--- config.mk ---
export PLATFORM = asap7
export DESIGN_NAME = hexss_scan_ctrl
export DESIGN_NICKNAME = d
export VERILOG_FILES = /design/src/rtl/hexss_pkg.sv /design/src/rtl/hexss_lzs_mask.sv /design/src/rtl/hexss_scan_ctrl.sv
export SDC_FILE = /design/constraint.sdc
export NUM_CORES = 1
export LEC_CHECK = 0
export BUFFER_PORTS_ARGS = -buffer_cell BUFx2_ASAP7_75t_R
export CAP_MARGIN = 20
export CORE_ASPECT_RATIO = 0.7
export CORE_UTILIZATION = 32
export CORNER = TC
export CTS_CLUSTER_DIAMETER = 25
export DETAILED_ROUTE_END_ITERATION = 10
export MAX_ROUTING_LAYER = M5
export PLACE_DENSITY = 0.53
export SLEW_MARGIN = 0
export SYNTH_ARGS = -nofsm -noshare
export SYNTH_HDL_FRONTEND = slang
export SYNTH_HIERARCHICAL = 1
export SYNTH_MINIMUM_KEEP_SIZE = 0
export SYNTH_SLANG_ARGS = --single-unit
--- constraint.sdc ---
# times in ps, capacitances in fF
create_clock -name clk -period 370 [get_ports clk]
set_input_delay 37 -clock clk [delete_from_list [all_inputs] [get_ports clk]]
set_output_delay 37 -clock clk [all_outputs]
set_load 1 [all_outputs]
--- src/rtl/hexss_pkg.sv ---
// Shared types and helpers for the hexss multiplexed display scan controller.
// Widths are sized for the largest supported digit count and slot length.
package hexss_pkg;

    localparam int MAX_DIGITS = 32;
    localparam int IDX_W      = 5;
    localparam int CNT_W      = 32;

    typedef enum logic [1:0] {
        IDLE  = 2'd0,
        SHOW  = 2'd1,
        BLANK = 2'd2
    } scan_state_t;

    // Callers truncate the result to their own digit count.
    function automatic logic [MAX_DIGITS-1:0] onehot(input logic [IDX_W-1:0] idx);
        onehot = {{(MAX_DIGITS-1){1'b0}}, 1'b1} << idx;
    endfunction

endpackage

--- src/rtl/hexss_lzs_mask.sv ---
// Leading-zero suppression mask: bit i set when digit i and every digit above it
// hold zero. Digit 0 is never suppressed, so only the upper nibbles come in.
module hexss_lzs_mask #(
    parameter int NDIGITS = 4
) (
    input  logic [4*(NDIGITS-1)-1:0] upper,
    input  logic                     lzs_en,
    output logic [NDIGITS-1:0]       mask
);
    logic zero_run_s;

    // Walk from the most significant digit down, tracking an unbroken run of zeros.
    always_comb begin
        zero_run_s = 1'b1;
        mask       = '0;
        for (int i = NDIGITS - 1; i >= 1; i--) begin
            zero_run_s = zero_run_s & (upper[4*(i-1) +: 4] == 4'h0);
            mask[i]    = lzs_en & zero_run_s;
        end
    end

endmodule

--- src/rtl/hexss_scan_ctrl.sv ---
// Time-multiplexed scan controller feeding one shared hexss decoder.
// All outputs decode from registered state, so no input reaches an output combinationally.
module hexss_scan_ctrl
    import hexss_pkg::*;
#(
    parameter int NDIGITS      = 4,
    parameter int SHOW_CYCLES  = 50000,
    parameter int BLANK_CYCLES = 500
) (
    input  logic                   clk,
    input  logic                   rst,
    input  logic [4*NDIGITS-1:0]   value,
    input  logic                   load,
    input  logic                   enable,
    input  logic                   lamp_test,
    input  logic                   lzs_en,
    output logic [3:0]             hexin,
    output logic                   darkN,
    output logic                   LampTest,
    output logic [NDIGITS-1:0]     digit_sel,
    output logic                   frame_tick
);
    scan_state_t            state_r, state_n_s;
    logic [IDX_W-1:0]       idx_r, idx_n_s, idx_inc_s;
    logic [CNT_W-1:0]       cnt_r, cnt_n_s;
    logic [4*NDIGITS-1:0]   shadow_r;
    logic                   lamp_r, lzs_r;
    logic [NDIGITS-1:0]     sel_s, mask_s;
    logic                   last_idx_s;

    hexss_lzs_mask #(.NDIGITS(NDIGITS)) u_lzs (
        .upper  (shadow_r[4*NDIGITS-1:4]),
        .lzs_en (lzs_r),
        .mask   (mask_s)
    );

    assign last_idx_s = (idx_r == IDX_W'(NDIGITS - 1));
    assign idx_inc_s  = last_idx_s ? '0 : idx_r + IDX_W'(1);
    assign sel_s      = NDIGITS'(onehot(idx_r));

    // Scan state, digit index and slot counter.
    always_ff @(posedge clk) begin
        if (rst) begin
            state_r <= IDLE;
            idx_r   <= '0;
            cnt_r   <= '0;
        end else begin
            state_r <= state_n_s;
            idx_r   <= idx_n_s;
            cnt_r   <= cnt_n_s;
        end
    end

    // Shadow value and per-cycle samples of the display controls.
    always_ff @(posedge clk) begin
        if (rst) begin
            shadow_r <= '0;
            lamp_r   <= 1'b0;
            lzs_r    <= 1'b0;
        end else begin
            if (load) begin
                shadow_r <= value;
            end else begin
                shadow_r <= shadow_r;
            end
            lamp_r <= lamp_test;
            lzs_r  <= lzs_en;
        end
    end

    // Next-state logic; dropping enable always returns to a clean IDLE.
    always_comb begin
        state_n_s = state_r;
        idx_n_s   = idx_r;
        cnt_n_s   = cnt_r;
        if (!enable) begin
            state_n_s = IDLE;
            idx_n_s   = '0;
            cnt_n_s   = '0;
        end else begin
            case (state_r)
                IDLE: begin
                    state_n_s = SHOW;
                    idx_n_s   = '0;
                    cnt_n_s   = '0;
                end
                SHOW: begin
                    if (cnt_r == CNT_W'(SHOW_CYCLES - 1)) begin
                        cnt_n_s = '0;
                        if (BLANK_CYCLES == 0) begin
                            idx_n_s = idx_inc_s;
                        end else begin
                            state_n_s = BLANK;
                        end
                    end else begin
                        cnt_n_s = cnt_r + CNT_W'(1);
                    end
                end
                BLANK: begin
                    if (cnt_r == CNT_W'(BLANK_CYCLES - 1)) begin
                        state_n_s = SHOW;
                        idx_n_s   = idx_inc_s;
                        cnt_n_s   = '0;
                    end else begin
                        cnt_n_s = cnt_r + CNT_W'(1);
                    end
                end
                default: begin
                    state_n_s = IDLE;
                    idx_n_s   = '0;
                    cnt_n_s   = '0;
                end
            endcase
        end
    end

    // Decoder feed and digit strobes; lamp test overrides suppression.
    always_comb begin
        hexin     = 4'h0;
        darkN     = 1'b0;
        LampTest  = 1'b0;
        digit_sel = '0;
        if (state_r == SHOW) begin
            digit_sel = sel_s;
            for (int i = 0; i < NDIGITS; i++) begin
                hexin = hexin | ({4{sel_s[i]}} & shadow_r[4*i +: 4]);
            end
            if (lamp_r) begin
                darkN    = 1'b1;
                LampTest = 1'b1;
            end else if (|(sel_s & mask_s)) begin
                darkN    = 1'b0;
                LampTest = 1'b0;
            end else begin
                darkN    = 1'b1;
                LampTest = 1'b0;
            end
        end else begin
            digit_sel = '0;
        end
    end

    // Pulse on the final cycle of the last digit's slot, i.e. the index wrap.
    always_comb begin
        if (BLANK_CYCLES == 0) begin
            frame_tick = (state_r == SHOW) && last_idx_s && (cnt_r == CNT_W'(SHOW_CYCLES - 1));
        end else begin
            frame_tick = (state_r == BLANK) && last_idx_s && (cnt_r == CNT_W'(BLANK_CYCLES - 1));
        end
    end

endmodule
### After elaboration in Yosys (flattened, before gate mapping)

Index checks and enable logic that the tools add are counted.
W data, S select, Z words.

* input bits: 22
* register bits: 57
* output and inout bits: 11
* logic and storage cells: 57

* reduce and logical (&&, ||, !) cells: 10
* shift-type cells: 1
* bitwise operators: 15
* mux-type cells: 16
* equal/unequal tests: 7
* add/subtract/negate cells: 2

Operator list (count)
* $mux W32: 2
* $pmux W32 S2: 1
* $add A32 B1 Y32 const B: 1
* $eq A32 B16 Y1 const B: 1
* $eq A32 B9 Y1 const B: 1
* $and A4 B4 Y4: 5
* $logic_not A4 Y1: 3
* $or A4 B4 Y4: 3
* $mux W5: 2
* $pmux W5 S2: 1
* $mux W4: 2
* $pmux W2 S3: 1
* $add A5 B1 Y5 const B: 1
* $and A1 B1 Y1: 5
* $eq A5 B2 Y1 const B: 1
* $mux W1: 5
* $shl A1 B5 Y4 const A: 1
* $mux W2: 2
* $ne A2 B2 Y1 const B: 2
* $reduce_and A2 Y1: 2
* $reduce_or A4 Y1: 1
* $eq A2 B1 Y1 const B: 1
* $eq A2 B2 Y1 const B: 1
* $logic_and A1 B1 Y1: 2
* 3 further kinds: 4

### Depth between registers and ports, before layout

* word-level depth: 9
* gate-level depth with buffers: 8
* depth with buffers taken out: 8

### Hierarchy

The synthesis kept the hierarchy.

By module, submodules not included
* hexss_scan_ctrl: sequential area each 16.621 um^2, area each 43.215 um^2, cells an instance 334, instances 1
* hexss_lzs_mask: sequential area each 0.000 um^2, area each 0.714 um^2, cells an instance 9, instances 1

### Worst setup path after synthesis

OpenSTA, ideal clock, no wires.

* path type: flip-flop to flip-flop
* start: reg cnt_r[5]
* end: reg cnt_r[28]
* library setup time: 17.2 ps
* period minus slack after synthesis: 306.6 ps
* setup slack: 63.4 ps
* arrival: 289.4 ps
* path buffers: 2
* data required time: 352.8 ps
* stages on the path, launching flop included: 8
* cell sequence: DFFHQNx1 > BUFx2 > OR5x1 > OR3x1 > BUFx3 > OR3x1 > XOR2x2 > AND2x2

* word-level cells in the longest chain between the ends: 3
* elaborated cells between the ends (all ways): 6
* those cells by class: add/sub: 1; eq/ne: 2; mux: 3

Ends and longest elaborated chain
* start, declared: line hexss_scan_ctrl.sv:25 `logic [CNT_W-1:0] cnt_r, cnt_n_s;`
* start signal, assigned: line hexss_scan_ctrl.sv:50 `cnt_r <= cnt_n_s;`
* $add A32 B1 Y32 (tied with other cells): line hexss_scan_ctrl.sv:96, hexss_scan_ctrl.sv:105
* $mux W32, on equally long branches: line hexss_scan_ctrl.sv:100, hexss_scan_ctrl.sv:88
* $pmux W32 S2 *: line hexss_scan_ctrl.sv:81 `case (state_r)`

Every way passes the cells marked *; elsewhere a longest branch is shown, timed or not.
A chain may end at the register's enable or synchronous reset.

### Final worst setup path

* start: reg shadow_r[9]
* end: out darkN

* word-level cells in the longest chain between the ends: 9
* elaborated cells between the ends (all ways): 10
* those cells by class: mux: 3; bitwise: 5; reduce/logical: 2

Ends and longest elaborated chain
* start, declared: line hexss_scan_ctrl.sv:26 `logic [4*NDIGITS-1:0] shadow_r;`
* start signal, assigned: line hexss_scan_ctrl.sv:62 `shadow_r <= value;`
* start signal, assigned: line hexss_scan_ctrl.sv:64 `shadow_r <= shadow_r;`
* $logic_not A4 Y1: line hexss_lzs_mask.sv:17 `zero_run_s = zero_run_s & (upper[4*(i-1) +: 4] == 4'h0);`
* $and A1 B1 Y1 (2 in a row): line hexss_lzs_mask.sv:17
* $and A1 B1 Y1: line hexss_lzs_mask.sv:18 `mask[i] = lzs_en & zero_run_s;`
* named net mask_s[1]: line hexss_scan_ctrl.sv:28 `logic [NDIGITS-1:0] sel_s, mask_s;`
* $and A4 B4 Y4: line hexss_scan_ctrl.sv:131 `end else if (|(sel_s & mask_s)) begin`
* $reduce_or A4 Y1: line hexss_scan_ctrl.sv:131
* $mux W1: line hexss_scan_ctrl.sv:131
* $mux W1: line hexss_scan_ctrl.sv:128 `if (lamp_r) begin`
* $mux W1: line hexss_scan_ctrl.sv:123 `if (state_r == SHOW) begin`
* end, declared: line hexss_scan_ctrl.sv:18 `output logic darkN,`

The timed path passes the listed nets, and every way through them passes these cells.

==> impl_metrics.py <==
metrics = {
    "setup_path": {
        "start_kind": "register",
        "cp_max_fo": 2,
        "crit_required_ps": 333,
        "slowest_stage": "DFFHQNx1",
        "reg2regPathDepth": 6,
        "path_delay_family": "simple AND/OR/NAND/NOR gates",
        "worstSetupPathType": "reg -> out",
        "ff2ff_setup_slack_ps": 25,
        "r2r-start": "cnt_r[0]",
        "critPathLaunch": "shadow_r[9]",
        "r2r_end": "cnt_r[4]",
        "critPathArrivalTime_ps": 328,
        "slowest_delay_ps": 59,
        "path_buf_inv": 2,
        "critPathCaptureType": "output port",
        "crit_chain": "INVx1 > OR4x1 > OR5x1 > NOR2x1 > AND2x2 > AO21x1 > AO32x1 > OAI22x1 > BUFx3",
    },
    "die": {
        "rows": 36,
        "die_h_um": 11.8,
        "dieArea_sq_um": 189,
        "die_w_um": 16.0,
        "floorplan.initialDensity_pct": 32.4,
        "io_pins": 33,
        "core_area_sq_um": 135,
    },
    "detailed_routing": {
        "via_per_inst": 6.87,
        "wl_per_cell_um": 1.76,
        "highest-signal-layer": "M5",
        "m2_length_um": 419,
        "drc": 0,
        "drt-total-wl_um": 818,
        "vias": 3189,
        "ant_nets": 0,
        "drtIter0Drc": 63,
        "first_pass_iters": 2,
        "dr_wl_m3_um": 311,
        "wl_m4_um": 59,
    },
    "pwr": {
        "power_frac_seq_pct": 48.2,
        "ir_worst_vdd_mv": 1.99,
        "swShare_pct": 22.1,
        "p_switching_uw": 86.7,
        "leakage_uw": 0.0473,
        "clockPowerShare_pct": 44.8,
        "p_int_uw": 305,
        "powerDensity_nw_per_um2": 7750,
        "power_frac_comb_pct": 7.0,
    },
    "placed_design": {
        "dpl_cell_area_sq_um": 47.9,
        "dp_hpwl_um": 610,
        "gp_congestion": 0.595,
        "dp_worst_setup_slack_ps": 28.9,
        "io_buffers": 32,
    },
    "timing": {
        "post-route-period-util_pct": 98.7,
        "tns_ps": 0,
        "max_slew_margin_pct": 67.3,
        "setup-violations-final": 0,
        "final_hold_viol_count": 0,
        "drv_slew": 0,
        "post-route-min-period_ps": 365,
        "rsz0062_at_grt": "true",
        "worst_slack_ps": 4.82,
        "tightest_slew_ps": 105,
        "fin_skew_ps": 3.68,
        "fmax_mhz": 2740,
    },
    "synth": {
        "syn_avg_cell_area_sq_um": 0.128,
        "postSynthCellCount": 343,
        "yosysWarnings": 33,
        "synth_area_sq_um": 43.9,
        "syn-num-nets": 365,
        "ys_seq_elements": 57,
        "ys_seq_area_share_pct": 37.8,
        "synth.distinct_cells": 32,
    },
    "clock_tree": {
        "cts-root-buf": "BUFx4",
        "clockBufferDepth": 2,
        "cts_max_level": 3,
        "path_clk_slew_ps": 21,
        "cts_tree": "done",
        "tritoncts.num_buffers": 9,
        "clk_latency_ps": 62,
        "cts.sinks": 57,
    },
    "global_route": {
        "grt_pass1_vias": 2830,
        "grt_pass1_wl_um": 1350,
        "grt_max_degree": 33,
        "track_usage_pct": 7.19,
        "grt_overflow_total": 0,
    },
    "run_status": {
        "status": "complete, no violations",
    },
    "final_layout": {
        "layout_commonest_cell": "DFFHQNx1",
        "drive_gt1_share_pct": 36.5,
        "final_util_pct": 37.4,
        "antenna_cells": 0,
        "final_cell_mix": "57 x DFFHQNx1, 38 x NAND2x1, 33 x BUFx2, 31 x INVx1, 26 x AND2x2",
        "nets": 409,
        "final_area_sq_um": 50.6,
        "area_growth_syn_to_layout_pct": 15.2,
    },
    "hold_path": {
        "holdCritStartpoint": "value[5]",
        "worstHoldPathType": "in -> reg",
        "min_to": "shadow_r[5]",
        "holdPathStages": 2,
    },
    "job": {
        "maxCapViolations": 0,
    },
}
-- how the worst max path moves through the flow --
stage / endpoint / slack, ps / cells after the start
final: darkN / 5 / 9
after global routing: darkN / -7 / 9
after CTS: darkN / 4 / 9
after detailed placement: cnt_r[25] / 29 / 5
after global placement: cnt_r[25] / 33 / 5
after floorplan: cnt_r[28] / 63 / 7
-- power by group through the flow --
stage | registers, uW | logic, uW | clock network (uW)
2_1_floorplan | 196 | 18.7 | 0
3_3_place_gp | 197 | 24.5 | 0
3_5_place_dp | 197 | 24.5 | 0
4_1_cts | 189 | 27.4 | 178
5_1_grt | 189 | 29.1 | 184
6_report | 189 | 27.3 | 176
-- sequential cells by signal (all words and copies together), names as in the netlist --
name,cells
lamp_r,1
lzs_r,1
shadow_r,16
cnt_r,32
state_r,2
idx_r,5
-- synth_stat cells --
cell | instances | area, sq um
OAI22x1 | 7 | 1.02
AND5x1 | 3 | 0.350
XNOR2x2 | 1 | 0.160
TIELOx1 | 1 | 0.0437
NOR2x1 | 8 | 0.700
OR4x1 | 18 | 1.84
AOI21x1 | 3 | 0.350
AO22x1 | 1 | 0.131
INVx1 | 31 | 1.36
OAI21x1 | 11 | 1.28
OR3x1 | 14 | 1.22
AOI221x1 | 1 | 0.204
BUFx2 | 15 | 1.09
OR2x2 | 5 | 0.437
XOR2x2 | 9 | 1.44
DFFHQNx1 | 57 | 16.6
AO32x1 | 1 | 0.117
AO22x2 | 1 | 0.146
AND3x1 | 24 | 2.10
OA21x2 | 6 | 0.612
AND4x1 | 16 | 1.63
AND2x2 | 26 | 2.27
OR5x1 | 7 | 0.816
OA211x2 | 25 | 2.92
AOI211x1 | 2 | 0.350
NOR3x1 | 1 | 0.160
BUFx4f | 1 | 0.117
BUFx3 | 2 | 0.175
AO21x1 | 4 | 0.350
BUFx6f | 3 | 0.437
NAND2x1 | 38 | 3.32
AOI22x1 | 1 | 0.146
-- cell families after synthesis --
logic type	share of synthesized area (%)
other cells	0.0996
xor+xnor	3.65
compound gates	17.4
flops	37.8
buf+inv	7.24
simple gates	33.8
-- what timing repair did --
item                                    4_1_cts  5_1_grt
pin swaps                                     2        1
gates resized for setup                       0        1
hold endpoints to repair                      2        0
hold buffers                                  2        0
endpoints found under the setup margin        1        1
setup buffers                                 5        0
-- layout make-up --
| class | count | area, sq um |
|---|---|---|
| multi-input combinational | 233 | 24.1 |
| clock buffer | 14 | 2.00 |
| inverter | 31 | 1.36 |
| timing repair buffer | 54 | 4.24 |
| fill | 648 | 84.8 |
| sequential | 57 | 16.6 |
| tap | 72 | 2.10 |
| tie | 1 | 0.0437 |
| clock inverter | 2 | 0.146 |
-- metal layers --
layer  vias up  global-route usage [%]
M7           -                       -
M6           0                       -
M5           0                    1.83
M4          31                    2.15
M3         136                    8.33
M2        1715                    15.0
M1        1307                       -
-- per-stage QoR --
step / cells / power (uW) / hold slack, ps
3_5_place_dp: 441 / 221 / 59.9
2_1_floorplan: 343 / 215 / 43.0
5_1_grt: 464 / 402 / 0.200
3_3_place_gp: 441 / 221 / 59.9
6_report: 464 / 392 / 4.43
4_1_cts: 464 / 394 / 2.68
No activity file was read; power rests on OpenSTA's default activity.
